$ cat config.mk
export PLATFORM = asap7
export DESIGN_NAME = fp18_div_seq
export DESIGN_NICKNAME = d
export VERILOG_FILES = /design/src/rtl/fp18_div_seq.sv
export SDC_FILE = /design/constraint.sdc
export NUM_CORES = 1
export LEC_CHECK = 0
export BUFFER_PORTS_ARGS = -buffer_cell BUFx3_ASAP7_75t_R
export CAP_MARGIN = 20
export CORE_ASPECT_RATIO = 1.75
export CORE_MARGIN = 2
export CORE_UTILIZATION = 37
export CORNER = BC
export CTS_CLUSTER_DIAMETER = 50
export CTS_CLUSTER_SIZE = 40
export DETAILED_ROUTE_END_ITERATION = 10
export PLACE_DENSITY_LB_ADDON = 0.05
export SLEW_MARGIN = 20
export SYNTH_ARGS = -nofsm -noshare
export SYNTH_HDL_FRONTEND = slang
export SYNTH_SLANG_ARGS = --single-unit
$ cat constraint.sdc
# times in ps, capacitances in fF
create_clock -name clk -period 440 [get_ports clk]
set_input_delay 88 -clock clk [delete_from_list [all_inputs] [get_ports clk]]
set_output_delay 88 -clock clk [all_outputs]
set_load 3 [all_outputs]
$ cat src/rtl/fp18_div_seq.sv
// Sequential 18-bit floating-point divider R = X / Y (sign, 6-bit exponent, 11-bit mantissa).
// Radix-2 restoring mantissa divide with valid/ready handshakes and fixed 16-edge latency.
module fp18_div_seq #(
    parameter int EXP_W = 6,
    parameter int MAN_W = 11,
    parameter int BIAS  = 31,
    parameter int ITER  = 14
) (
    input  logic                   clk,
    input  logic                   rst,
    input  logic                   in_valid,
    output logic                   in_ready,
    input  logic [EXP_W+MAN_W:0]   X,
    input  logic [EXP_W+MAN_W:0]   Y,
    output logic                   out_valid,
    input  logic                   out_ready,
    output logic [EXP_W+MAN_W:0]   R,
    output logic                   div_by_zero
);
    localparam int W = 1 + EXP_W + MAN_W;
    localparam logic [EXP_W-1:0] EXP_MAX = '1;

    typedef enum logic [1:0] {
        S_IDLE = 2'd0,
        S_DIV  = 2'd1,
        S_NORM = 2'd2,
        S_DONE = 2'd3
    } state_t;

    state_t           r_state, w_next;
    logic [W-1:0]     r_x, r_y, r_res;
    logic [MAN_W+1:0] r_rem;
    logic [ITER-1:0]  r_q;
    logic [3:0]       r_cnt;
    logic             r_dbz, r_out_valid;

    logic [MAN_W:0]   w_my;
    logic             w_ge;
    logic [MAN_W+1:0] w_sub, w_sel, w_rem_nxt;

    logic [EXP_W-1:0] w_xe, w_ye;
    logic             w_sign, w_x_zero, w_y_zero, w_x_inf, w_y_inf, w_x_nan, w_y_nan;
    logic             w_int, w_guard, w_sticky, w_inc;
    logic [MAN_W-1:0] w_mant;
    logic [MAN_W:0]   w_mant_sum;
    logic [7:0]       w_e_base, w_e_raw, w_e_rnd;
    logic [W-1:0]     w_inf, w_zero, w_res;
    logic             w_dbz;

    assign in_ready    = (r_state == S_IDLE);
    assign out_valid   = r_out_valid;
    assign R           = r_res;
    assign div_by_zero = r_dbz;

    // Next-state decode
    always_comb begin
        w_next = r_state;
        case (r_state)
            S_IDLE: if (in_valid) w_next = S_DIV; else w_next = S_IDLE;
            S_DIV:  if (r_cnt == 4'(ITER - 1)) w_next = S_NORM; else w_next = S_DIV;
            S_NORM: w_next = S_DONE;
            S_DONE: if (r_out_valid && out_ready) w_next = S_IDLE; else w_next = S_DONE;
            default: w_next = S_IDLE;
        endcase
    end

    // One restoring-division step: trial subtract, keep on success, shift left
    always_comb begin
        w_my = {1'b1, r_y[MAN_W-1:0]};
        w_ge = (r_rem >= {1'b0, w_my});
        w_sub = r_rem - {1'b0, w_my};
        if (w_ge) w_sel = w_sub; else w_sel = r_rem;
        w_rem_nxt = w_sel << 1;
    end

    // Operand classification, normalise, round-to-nearest-even, pack and special-case override
    always_comb begin
        w_xe     = r_x[W-2:MAN_W];
        w_ye     = r_y[W-2:MAN_W];
        w_sign   = r_x[W-1] ^ r_y[W-1];
        w_x_zero = (w_xe == '0);
        w_y_zero = (w_ye == '0);
        w_x_inf  = (w_xe == EXP_MAX) && (r_x[MAN_W-1:0] == '0);
        w_y_inf  = (w_ye == EXP_MAX) && (r_y[MAN_W-1:0] == '0);
        w_x_nan  = (w_xe == EXP_MAX) && (r_x[MAN_W-1:0] != '0);
        w_y_nan  = (w_ye == EXP_MAX) && (r_y[MAN_W-1:0] != '0);

        w_int    = r_q[ITER-1];
        w_e_base = {2'b00, w_xe} - {2'b00, w_ye} + 8'(BIAS);
        if (w_int) begin
            w_mant   = r_q[ITER-2 -: MAN_W];
            w_guard  = r_q[1];
            w_sticky = r_q[0] | (|r_rem);
            w_e_raw  = w_e_base;
        end else begin
            w_mant   = r_q[ITER-3 -: MAN_W];
            w_guard  = r_q[0];
            w_sticky = |r_rem;
            w_e_raw  = w_e_base - 8'd1;
        end
        w_inc      = w_guard & (w_sticky | w_mant[0]);
        w_mant_sum = {1'b0, w_mant} + {{MAN_W{1'b0}}, w_inc};
        w_e_rnd    = w_e_raw + {7'd0, w_mant_sum[MAN_W]};

        w_inf  = {w_sign, EXP_MAX, {MAN_W{1'b0}}};
        w_zero = {w_sign, {(W-1){1'b0}}};
        w_dbz  = 1'b0;
        if ($signed(w_e_rnd) >= $signed({2'b00, EXP_MAX})) begin
            w_res = w_inf;
        end else if ($signed(w_e_rnd) <= $signed(8'd0)) begin
            w_res = w_zero;
        end else begin
            w_res = {w_sign, w_e_rnd[EXP_W-1:0], w_mant_sum[MAN_W-1:0]};
        end

        if (w_x_nan || w_y_nan || (w_x_zero && w_y_zero) || (w_x_inf && w_y_inf)) begin
            w_res = {1'b0, EXP_MAX, 1'b1, {(MAN_W-1){1'b0}}};
        end else if (w_y_zero && !w_x_inf) begin
            w_res = w_inf;
            w_dbz = 1'b1;
        end else if (w_x_inf) begin
            w_res = w_inf;
        end else if (w_x_zero || w_y_inf) begin
            w_res = w_zero;
        end else begin
            w_res = w_res;
        end
    end

    // State, datapath and output registers; out_valid follows DONE entry by one edge
    always_ff @(posedge clk or posedge rst) begin
        if (rst) begin
            r_state     <= S_IDLE;
            r_x         <= '0;
            r_y         <= '0;
            r_rem       <= '0;
            r_q         <= '0;
            r_cnt       <= 4'd0;
            r_res       <= '0;
            r_dbz       <= 1'b0;
            r_out_valid <= 1'b0;
        end else begin
            r_state <= w_next;
            case (r_state)
                S_IDLE: begin
                    if (in_valid) begin
                        r_x   <= X;
                        r_y   <= Y;
                        r_rem <= {2'b01, X[MAN_W-1:0]};
                        r_q   <= '0;
                        r_cnt <= 4'd0;
                    end
                end
                S_DIV: begin
                    r_rem <= w_rem_nxt;
                    r_q   <= {r_q[ITER-2:0], w_ge};
                    r_cnt <= r_cnt + 4'd1;
                end
                S_NORM: begin
                    r_res <= w_res;
                    r_dbz <= w_dbz;
                end
                S_DONE: r_out_valid <= ~(r_out_valid & out_ready);
                default: r_out_valid <= 1'b0;
            endcase
        end
    end
endmodule

==> results of run 1 <==
-- sequential cells by signal, summed over array words and instances, names as in the netlist --
signal       flops
r_q             14
out_valid        1
r_y             18
div_by_zero      1
R               18
r_state          2
r_x             18
r_cnt            4
r_rem           13
-- layout by cell type (no fill, tap or decap), types with 3 or more instances in the layout --
cell | netlist | final
AND2x2_ASAP7_75t_R | 36 | 36
AND3x1_ASAP7_75t_R | 33 | 33
AND4x1_ASAP7_75t_R | 11 | 11
AND5x1_ASAP7_75t_R | 6 | 6
AO21x1_ASAP7_75t_R | 23 | 23
AO22x1_ASAP7_75t_R | 4 | 4
AO32x1_ASAP7_75t_R | 15 | 15
AOI211x1_ASAP7_75t_R | 3 | 3
AOI21x1_ASAP7_75t_R | 11 | 11
AOI221x1_ASAP7_75t_R | 8 | 8
AOI22x1_ASAP7_75t_R | 3 | 3
BUFx2_ASAP7_75t_R | 24 | 3
BUFx3_ASAP7_75t_R | 1 | 65
BUFx4_ASAP7_75t_R | 0 | 9
DFFASRHQNx1_ASAP7_75t_R | 89 | 89
FAx1_ASAP7_75t_R | 6 | 6
INVx1_ASAP7_75t_R | 72 | 71
INVx2_ASAP7_75t_R | 2 | 3
MAJx2_ASAP7_75t_R | 11 | 11
NAND2x1_ASAP7_75t_R | 38 | 38
NOR2x1_ASAP7_75t_R | 17 | 17
OA211x2_ASAP7_75t_R | 13 | 13
OA21x2_ASAP7_75t_R | 53 | 53
OA222x2_ASAP7_75t_R | 3 | 3
OA22x2_ASAP7_75t_R | 3 | 3
OAI21x1_ASAP7_75t_R | 9 | 9
OAI22x1_ASAP7_75t_R | 12 | 12
OR2x2_ASAP7_75t_R | 30 | 30
OR3x1_ASAP7_75t_R | 19 | 19
OR4x1_ASAP7_75t_R | 6 | 6
TIEHIx1_ASAP7_75t_R | 1 | 89
XNOR2x2_ASAP7_75t_R | 25 | 25
XOR2x2_ASAP7_75t_R | 13 | 13
-- through the flow --
stage	worst slack (ps)	util, %	hold WS (ps)	instances	cell area [um2]
6_report	40.2	43.9	38.7	911	101
3_3_place_gp	48.7	43.1	38.3	895	99.1
3_5_place_dp	46.6	43.1	38.6	895	99.1
5_1_grt	29.8	43.9	39.4	911	101
2_1_floorplan	20.7	-	37.2	708	91.0
4_1_cts	42.2	43.9	38.7	911	101
-- final cells by class --
type | instances | share of cell area [%]
clock buffers | 15 | 1.70
repair buffers | 67 | 5.92
multi-input cells | 428 | 47.5
flip-flops and latches | 89 | 33.4
tie cells | 89 | 3.86
inverters | 74 | 3.25
well taps | 148 | 4.28
clock inverters | 1 | 0.0867
-- synthesized netlist by cell type, types with 2 or more instances --
cell type and instances:
OA21x2_ASAP7_75t_R 53, AND2x2_ASAP7_75t_R 36, OAI21x1_ASAP7_75t_R 9, FAx1_ASAP7_75t_R 6, MAJx2_ASAP7_75t_R 11, AO21x1_ASAP7_75t_R 23
OA222x2_ASAP7_75t_R 3, AND4x2_ASAP7_75t_R 2, NAND3x1_ASAP7_75t_R 2, OA211x2_ASAP7_75t_R 13, INVx2_ASAP7_75t_R 2, AO22x1_ASAP7_75t_R 4
INVx1_ASAP7_75t_R 72, XOR2x2_ASAP7_75t_R 13, AOI22x1_ASAP7_75t_R 3, NOR3x1_ASAP7_75t_R 2, NOR2x1_ASAP7_75t_R 17, BUFx6f_ASAP7_75t_R 2
OR3x1_ASAP7_75t_R 19, OAI22x1_ASAP7_75t_R 12, XNOR2x2_ASAP7_75t_R 25, AND3x1_ASAP7_75t_R 33, AND5x1_ASAP7_75t_R 6, AOI221x1_ASAP7_75t_R 8
NAND2x1_ASAP7_75t_R 38, AND4x1_ASAP7_75t_R 11, OA22x2_ASAP7_75t_R 3, AOI211x1_ASAP7_75t_R 3, OR5x1_ASAP7_75t_R 2, AO221x1_ASAP7_75t_R 2
AO32x1_ASAP7_75t_R 15, BUFx2_ASAP7_75t_R 24, AOI21x1_ASAP7_75t_R 11, OR2x2_ASAP7_75t_R 30, OR4x1_ASAP7_75t_R 6, DFFASRHQNx1_ASAP7_75t_R 89
-- routing by layer --
metal / wire length, um / share of wire, % / vias up
M3: 1120 / 57 / 184
M7: 0 / 0 / -
M5: 66 / 3.4 / 0
M1: - / - / 2329
M4: 106 / 5.5 / 33
M2: 654 / 34 / 3351
M6: 0 / 0 / 0
-- critical path, delay by kind of cell, from the launching register on --
family | cells | cell delay, ps
buf+inv | 2 | 34
compound gates | 7 | 155
simple gates | 3 | 55
fa+ha+maj | 1 | 53
flops | 1 | 64
xor+xnor | 1 | 22
-- kinds of logic after synthesis --
family                   count (synthesis)  share of synthesized area, %
XOR/XNOR                                40                          7.39
AND/OR/NAND/NOR                        207                          22.0
buffers and inverters                  102                          6.32
other                                    1                        0.0502
adder cells (fa/ha/maj)                 17                          3.06
AO/OA/AOI/OAI                          164                          22.5
flip-flops                              89                          38.7
-- how the worst max path moves through the flow --
stage | slack (ps) | to
2_1_floorplan | 21 | R[2]
3_3_place_gp | 49 | R[9]
3_5_place_dp | 47 | R[4]
4_1_cts | 42 | R[4]
5_1_grt | 30 | R[6]
6_report | 40 | R[6]
==> run summary, run 1 <==
The run finished with clean final reports. After legalization and detailed placement, the total HPWL measured 1550 um. For the required arrival time at the worst endpoint, the log shows 476 ps. Clock-pin slew was measured on the worst setup and hold paths at 21 ps. For this configuration, the core starts out at a cell density of 37.9%.

At the later pin of the worst-skew pair, clock insertion delay measures 51 ps. The multi-input combinational cells in the finished layout cover a total of 47.9 um2. From synthesis to final layout, the design area changed by 15.7%. The run gives 11.3% as the M2 usage in global routing. Pin placement for this block handled 61 I/O pins. Busiest metal layer after global routing: M3. Global routing used 1.79% of the available M4 tracks. Adding up every negative setup slack in the final design gives 0 ps.

The number of cells on the worst hold path works out to 1. Data arrival time of the critical path: 436 ps. The longest clock path from root to sink contains 2 buffers. Entering global routing, the biggest net connects 55 pins. The average instance in the mapped netlist occupies 0.141 um2. Using the TritonRoute via totals, the vias-per-cell ratio works out to 6.47.

Walking the worst path, the cells encountered are INVx1, AOI22x1, OA211x2, OR2x2, XNOR2x2, AND3x1, OA211x2, FAx1, INVx1, AND3x1, OA21x2, OA211x2, AOI21x1, AO32x1. The post-layout minimum cycle time was 400 ps. End of the worst hold path: R[16]. Origin of the worst min-delay path: R[16]. Post-CTS repair changed the size of 0 cells. The die covers 379 um2. The number of buffer cells added on primary ports came out at 60.

In this design, the stage delay of the slowest critical-path cell is 64 ps. The detailed router placed 5897 vias in this run. Cells with a size suffix above 1 make up 36.7% of the layout. In the global route stage, M3 resource usage came out at 15.3%.

Timing would allow up to 2.50 GHz. At the pin with the least slew margin, the transition time is 200 ps. Buffers inserted during clock tree synthesis total 9.

The reg-to-reg setup timing slack came out at 40 ps. The worst setup path is launched from a register. The final number of hold-violating endpoints was 0; the layout net count was 804. TritonCTS built the clock tree.

For the total global-route track usage, the log shows 6.41%. The routed length per instance works out to 2.13 um. Origin of the critical flop-to-flop path: r_y[12]. Counting distinct cell types in the post-synthesis netlist gives 46. The worst setup path is of the register to register kind. The run gives 1 as the synthesis warning total. The tools report the worst slew margin relative to its limit as 37.5%. Setup violations remaining at the end of the flow were counted as 0.

The tools report the standard cell core area as 230 um2. On the final layout, the worst clock skew is 3.38 ps. Synthesis inferred 89 register bits.

The count of buffers added by post-CTS timing repair for setup came out at 0. The type of element capturing the critical path is a register. The worst hold path belongs to the class register to register. The cell area that synthesis handed to floorplanning was 87.2 um2. Setup repair after global routing left no endpoint under its margin. The routed design has 1940 um of wire. For this block, the initial DRC count from the detailed router was 140. In the routed design, unresolved DRC markers number 0. By instance count, the cell type seen most on the critical path is OA211x2_ASAP7_75t_R.

The detailed-router iteration count before antenna repair was 4. The critical path starts at r_y[12]. For this run, the leading register cell type out of synthesis is DFFASRHQNx1_ASAP7_75t_R. The number of pins with negative max-slew slack in the final report came out at 0.

Global routing finished with a remaining overflow of 0. Of the available clock period, the critical path in the final layout requires 90.9%. Via count of the first global-routing pass: 5756. The proportion of register bits with asynchronous set or reset after synthesis was 100%. Number of hold-repair buffers added at the cts stage: 0. The tree built by TritonCTS fans out to 89 sinks. In the post-synthesis netlist, the biggest area contributors are DFFASRHQNx1_ASAP7_75t_R (39%), OA21x2_ASAP7_75t_R (6.2%), XNOR2x2_ASAP7_75t_R (4.6%), NAND2x1_ASAP7_75t_R (3.8%), AND2x2_ASAP7_75t_R (3.6%).

After synthesis, the largest area contributor takes up 38.7% of total cell area. From bottom edge to top edge, the die measures 24.3 um. The logs give 38.7% for the register area share after synthesis and 0 for the antenna diode count. The maximum fanout encountered on the critical timing path came out at 9.

For the number of placement rows, the log shows 74. Among all stages on the critical path, the largest delay is contributed by DFFASRHQNx1_ASAP7_75t_R. For the number of max-cap violations, the log shows 0.

The wire length of the first global-routing pass was 3050 um. The CTS root buffer is BUFx4_ASAP7_75t_R. Routability-driven placement finished with a final weighted congestion of 0.526. Counting cells, the worst reg-to-reg path comes to 14. DFFASRHQNx1_ASAP7_75t_R takes more of the synthesized area than any other cell. The endpoint identified for the worst register-to-register timing path is R[6]. Cell count after synthesis: 620. The horizontal extent of the die came out at 15.6 um. The count of nets left with antenna violations after detail routing is 0. The clock tree synthesis step divided the H-tree into 3 levels.

The number of filler instances in the final layout came out at 1232. For the sequential cell area in the final layout, the log shows 33.7 um2.
Power of run 1 is left out: the tool's default activity adds up to more than one toggle a clock period on the data nets, which glitch-free logic cannot reach.
==> run 2, diff against run 1 <==
- CORE_UTILIZATION: 37 -> 45
- GPL_TIMING_DRIVEN: not set -> 0
==> run summary, run 2 (synthesis gave the netlist of run 1 again) <==
Clock latency on the worst-skew pair, taken at its later pin, is 50 ps. The layout cell share with drive strength beyond 1 came out at 38.7%. Signal routing reaches up to M5. The upper clock frequency limit is 2.42 GHz. Of all nets on the critical path, the largest fanout is 9. In this run the tool buffered the top-level ports with 60 buffer cells.

The worst slew margin relative to its limit was 76.9%; the share of the clock period used by the worst path was 94.1%. CTS built an H-tree with a depth of 3. The maximum single-stage delay on the critical path works out to 61 ps. The startpoint identified for the worst register-to-register timing path is r_x[12].

The logs give 26 ps for the reg-to-reg setup timing slack and 1048 for the number of filler instances in the final layout. Setup violations remaining at the end of the flow were counted as 0. The tools report the CTS root buffer as BUFx4_ASAP7_75t_R. Excluding fillers, the count of instances in the completed layout stands at 922. Most frequent cell on the critical path: OA211x2_ASAP7_75t_R.

Including well taps, the total number of placed cells is 904. The via density per instance was 6.67. The logs give 6146 for the vias after detailed routing and 0 for the count of unresolved DRC violations after routing.

In the final routing, the length of wire on M2 measures 617 um. The first global-routing pass estimated 3080 um of wire. On the final layout, the worst hold slack is 39.0 ps.

The worst setup path is captured at a register. Once the floorplan was initialized, standard cells occupied 46.2% of the core. The critical path start-end classification is register to register.

The die covers 325 um2. The worst register-to-register path ends at R[8]. In this run the count of I/O pins placed on the die edge is 61.

After floorplanning, the core was divided into 67 placement rows. The run gives 0 as the number of max-cap violations. On the critical path, the stage with the largest delay is an instance of DFFASRHQNx1_ASAP7_75t_R. Total global-route track usage: 7.31%. The end of the worst hold path was R[1]. The post-DP HPWL was 1600 um; the detailed-router iteration count before antenna repair was 3. Relative to the synthesized area, the layout overhead comes to 17.8%.

The tools report the type of origin of the critical path as a register. Data arrives at the worst endpoint at 451 ps. The final number of hold-violating endpoints is 0. The tools report the routed wire length as 1960 um.

After clock tree synthesis, the clock-pin slew on the worst setup and hold paths is 22 ps. Sequential cell area in the final layout: 33.7 um2. TritonCTS built the clock tree. In this run the horizontal extent of the chip is 14.5 um. After floorplanning, the core was sized to cover 189 um2. The count of nets left with antenna violations once routing finished came out at 0. Setup repair after global routing left no endpoint under its margin. The number of cells on the worst hold path came out at 1. The number of pins with negative max-slew slack in the final report came out at 0. Traced cell by cell, the critical path runs through INVx1, AO22x1, OA211x2, OR2x2, XNOR2x2, AND3x1, OA211x2, FAx1, BUFx3, INVx1, AND3x1, OA21x2, OA211x2, AOI21x1, AO32x1. Global routing finished with a remaining overflow of 0.

Subtracting the final worst setup slack from the clock period gives 414 ps. In this run, post-CTS repair resized a total of 0 instances. For the worst flop-to-flop path, the logic depth is 15. At the pin with the least slew margin, the transition time is 73.9 ps. The repair_antennas step left the layout with diodes totalling 0.

The area of combinational cells with multiple inputs is 47.9 um2. STA puts the critical path data required time at 477 ps. Entering global routing, the biggest net connects 35 pins. The die is 22.4 um tall. The worst hold-check path type was register to register. The logs give 9 for the number of buffers added by the clock tree synthesis step and 829 for the layout net count. The DRC marker count from the first detailed-route iteration was 120; the via count of the first global-routing pass was 5882. In this run the most critical hold path is launched from R[1]. Dividing the detail-routed wire length by the instance count gives 2.13 um.

In the layout the commonest cells are DFFASRHQNx1_ASAP7_75t_R (89), TIEHIx1_ASAP7_75t_R (89), INVx1_ASAP7_75t_R (71), BUFx3_ASAP7_75t_R (63), OA21x2_ASAP7_75t_R (53). The longest clock path from root to sink contains 2 buffers. The routed design uses 1180 um of M3 wire. The congestion estimate from routability-driven global placement came to 0.553. Counting every sink on the clock net gives 89. The run finished with clean final reports. Between clock sinks in the finished design, the worst skew comes to 3.53 ps. Routed wire length on M4: 114 um.
[run 2: cell count changes in the layout (fill, tap and decap cells not counted)]
| cell | delta |
|---|---|
| BUFx16f_ASAP7_75t_R | +2 |
| BUFx4f_ASAP7_75t_R | +1 |
| BUFx2_ASAP7_75t_R | +22 |
| BUFx3_ASAP7_75t_R | -2 |
| INVx3_ASAP7_75t_R | +4 |
| INVx2_ASAP7_75t_R | -1 |
| BUFx8_ASAP7_75t_R | -1 |
[run 2: final cells by class]
type / count / area share (%)
timing repair buffer: 64 / 5.90
tie: 89 / 3.79
buffer: 28 / 2.19
multi-input combinational: 428 / 46.6
inverter: 74 / 3.21
tap: 134 / 3.80
sequential: 89 / 32.8
clock buffer: 12 / 1.36
clock inverter: 4 / 0.298
[run 2: routing by layer]
layer / global-route usage, % / vias up
M7: 0 / -
M5: 2.13 / 0
M1: - / 2380
M4: 1.75 / 33
M3: 18.1 / 243
M2: 12.8 / 3490
M6: 0 / 0
[run 2: stage by stage]
stage	setup TNS (ps)	cell area (um2)	setup slack [ps]	util, %
floorplan	0	91.0	20.7	-
global placement	-150	100	-15.5	53.1
detailed placement	-161	101	-17.0	53.5
CTS	0	103	28.3	54.5
global route	0	103	15.3	54.5
finish	0	103	26.1	54.5
[run 2: what timing repair did]
action,in CTS,in global routing
setup endpoints to repair,15,0
setup buffers,2,0
hold buffers,0,0
[run 2: how the worst max path moves through the flow]
stage / from / cells past startpoint / end / slack [ps]
finish: r_x[12] / 15 / R[8] / 26
CTS: r_x[12] / 15 / R[8] / 28
global placement: r_x[12] / 14 / R[8] / -16
global route: r_x[12] / 15 / R[8] / 15
floorplan: r_x[12] / 14 / R[2] / 21
detailed placement: r_x[12] / 14 / R[8] / -17
[run 2: worst max-delay path: cells and delay by family, from the launching register on]
| family | cells | cell delay (ps) |
|---|---|---|
| simple gates | 3 | 55 |
| xor+xnor | 1 | 22 |
| flops | 1 | 61 |
| compound gates | 7 | 167 |
| buf+inv | 3 | 45 |
| fa+ha+maj | 1 | 49 |
Power of run 2 is left out for the same reason.
==> run 3, diff against run 2 <==
- PLACE_DENSITY: not set -> 0.73
- PLACE_DENSITY_LB_ADDON: 0.05 -> not set
==> run summary, run 3 (synthesis gave the netlist of run 1 again) <==
The clock period could shrink to 408 ps. The tools report the number of hold-repair buffers added at the cts stage as 0. The count of nets left with antenna violations once routing finished came out at 0.

The required arrival time at the worst endpoint came out at 476 ps. Global routing used 7.01% of the available tracks. The tools report the number of sinks on the clock net as 89. The cell count of the worst reg-to-reg path came out at 14. Walking the worst path, the cells encountered are INVx1, AO22x1, OA211x2, OR2x2, XNOR2x2, AND3x1, OA211x2, FAx1, INVx1, AND3x1, OA21x2, OA211x2, AOI21x1, AO32x1.

The startpoint identified for the worst register-to-register timing path is r_x[12]. The worst setup path is launched from a register. Timing would allow up to 2.45 GHz.

The number of max-cap violations is 0. The tools report the initial core utilization as 46.2%. The horizontal extent of the die was 14.5 um. DRC marker count from the first detailed-route iteration: 142. The maximum clock path buffer count was 2.

The worst setup path is captured at a register. After routing the design area is 103 um2. Of all nets on the critical path, the largest fanout is 9. The via count of the first global-routing pass was 5973. Buffers placed on the I/O ports in this run total 60.

The core region is 189 um2. For this block, the routed nets add up to 1870 um of wire. Fill cells in the final layout number 977. Across all hold checks on the routed design, the worst slack comes to 39.1 ps. In the routed design, unresolved DRC markers number 0. The routed length per instance came out at 2.03 um. For this block, wires on M2 add up to 546 um. The wire length of the first global-routing pass is 2970 um, and the final number of hold-violating endpoints is 0. The CTS root buffer was BUFx4_ASAP7_75t_R.

The run gives 65.4% as the worst slew margin relative to its limit. The antenna diode count came out at 0. The H-tree generated during clock tree synthesis spans 3 levels.

Entering global routing, the biggest net connects 36 pins. The flow ran to the end, and the final reports show no timing, DRC or antenna violations. The area growth from synthesis to layout is 17.8%.

The worst hold path begins at R[16]. Row generation in the floorplan step produced 67 rows. The I/O pin count was 61. The run gives 0 as the total overflow reported by the global router. The critical path start-end classification is register to register. The share of the clock period used by the worst path was 92.8%. TritonCTS built the clock tree. Of the cells placed in the final design, the portion with a size suffix greater than 1 is 38.6%. For the worst setup path, the data arrival time is 444 ps. In the layout the commonest cells are DFFASRHQNx1_ASAP7_75t_R (89), TIEHIx1_ASAP7_75t_R (89), INVx1_ASAP7_75t_R (71), BUFx3_ASAP7_75t_R (62), OA21x2_ASAP7_75t_R (53). Endpoint of the worst register-to-register path: R[8]. The number of cells on the worst hold path works out to 1. For flop-to-flop paths, the worst setup slack is 32 ps. The slowest stage of the critical path is the DFFASRHQNx1_ASAP7_75t_R cell. The routed layout has 6181 vias. The floorplan die height was 22.4 um; the actual transition at the worst max-transition pin was 111 ps.

Before antenna repair, the detailed router went through 3 iterations. The tools report the final count of negative-setup-slack endpoints as 0. In the routed layout, each cell is associated on average with a via count of 6.71.

The run gives 0.554 as the placer congestion estimate. The count of buffers added by post-CTS timing repair for setup is 1. The run gives 1560 um as the post-DP HPWL. Sequential cell area in the final layout: 33.7 um2.

The worst hold-check path type was register to register. Wire segments on M3 add up to 1100 um in the final route. The end of the worst hold path was R[16].

The cell that appears most often on the critical path is OA211x2_ASAP7_75t_R. The maximum single-stage delay on the critical path was 61 ps; the share of the core filled with cells was 54.5%. The logs give 828 for the layout net count and 50 ps for the clock network latency to the later pin of the worst-skew pair. The setup TNS after final layout was 0 ps; the number of pins with negative max-slew slack in the final report was 0. Setup repair after global routing left no endpoint under its margin.

After clock tree synthesis, the clock-pin slew on the worst setup and hold paths is 21 ps. In the final layout, the multi-input gates occupy 47.9 um2. The logs give 0 for the number of gates resized after CTS and 3.72 ps for the worst-case clock skew. The number of clock buffers added by TritonCTS is 9. Once placement finished, the instance area stood at 101 um2.

The routed design uses 141 um of M4 wire. The die area was 325 um2.
-- run 3: routing by layer --
layer,vias to the layer above,GRT usage [%],share of wire (%)
M7,-,0,0
M6,0,0,0
M5,0,2.82,4.7
M4,48,1.99,7.5
M3,290,17.0,59
M2,3466,11.7,29
M1,2377,-,-
-- run 3: cell type report --
| type | instances | area share, % |
|---|---|---|
| buffer | 28 | 2.19 |
| clock buffer | 13 | 1.49 |
| clock inverter | 3 | 0.255 |
| inverter | 74 | 3.19 |
| multi-input combinational | 428 | 46.6 |
| sequential | 89 | 32.8 |
| tap | 134 | 3.80 |
| tie | 89 | 3.79 |
| timing repair buffer | 63 | 5.82 |
-- run 3: per-stage QoR --
stage          setup WS, ps  std cells
2_1_floorplan          20.7        708
3_3_place_gp          -12.9        902
3_5_place_dp          -16.4        904
4_1_cts                31.4        921
5_1_grt                16.3        921
6_report               31.6        921
-- run 3: worst max-delay path by stage --
stage,from,end,slack [ps],cells after the start
after floorplan,r_x[12],R[2],21,14
after global placement,r_x[12],R[9],-13,14
after detailed placement,r_x[12],R[8],-16,14
after CTS,r_x[12],R[8],31,14
after global routing,r_x[12],R[8],16,14
final,r_x[12],R[8],32,14
-- run 3: worst max-delay path, delay by kind of cell, from the launching register on --
family | cells | cell delay, ps
xor+xnor | 1 | 22
buf+inv | 2 | 33
flops | 1 | 61
fa+ha+maj | 1 | 53
simple gates | 3 | 56
compound gates | 7 | 167
Power of run 3 is left out for the same reason.
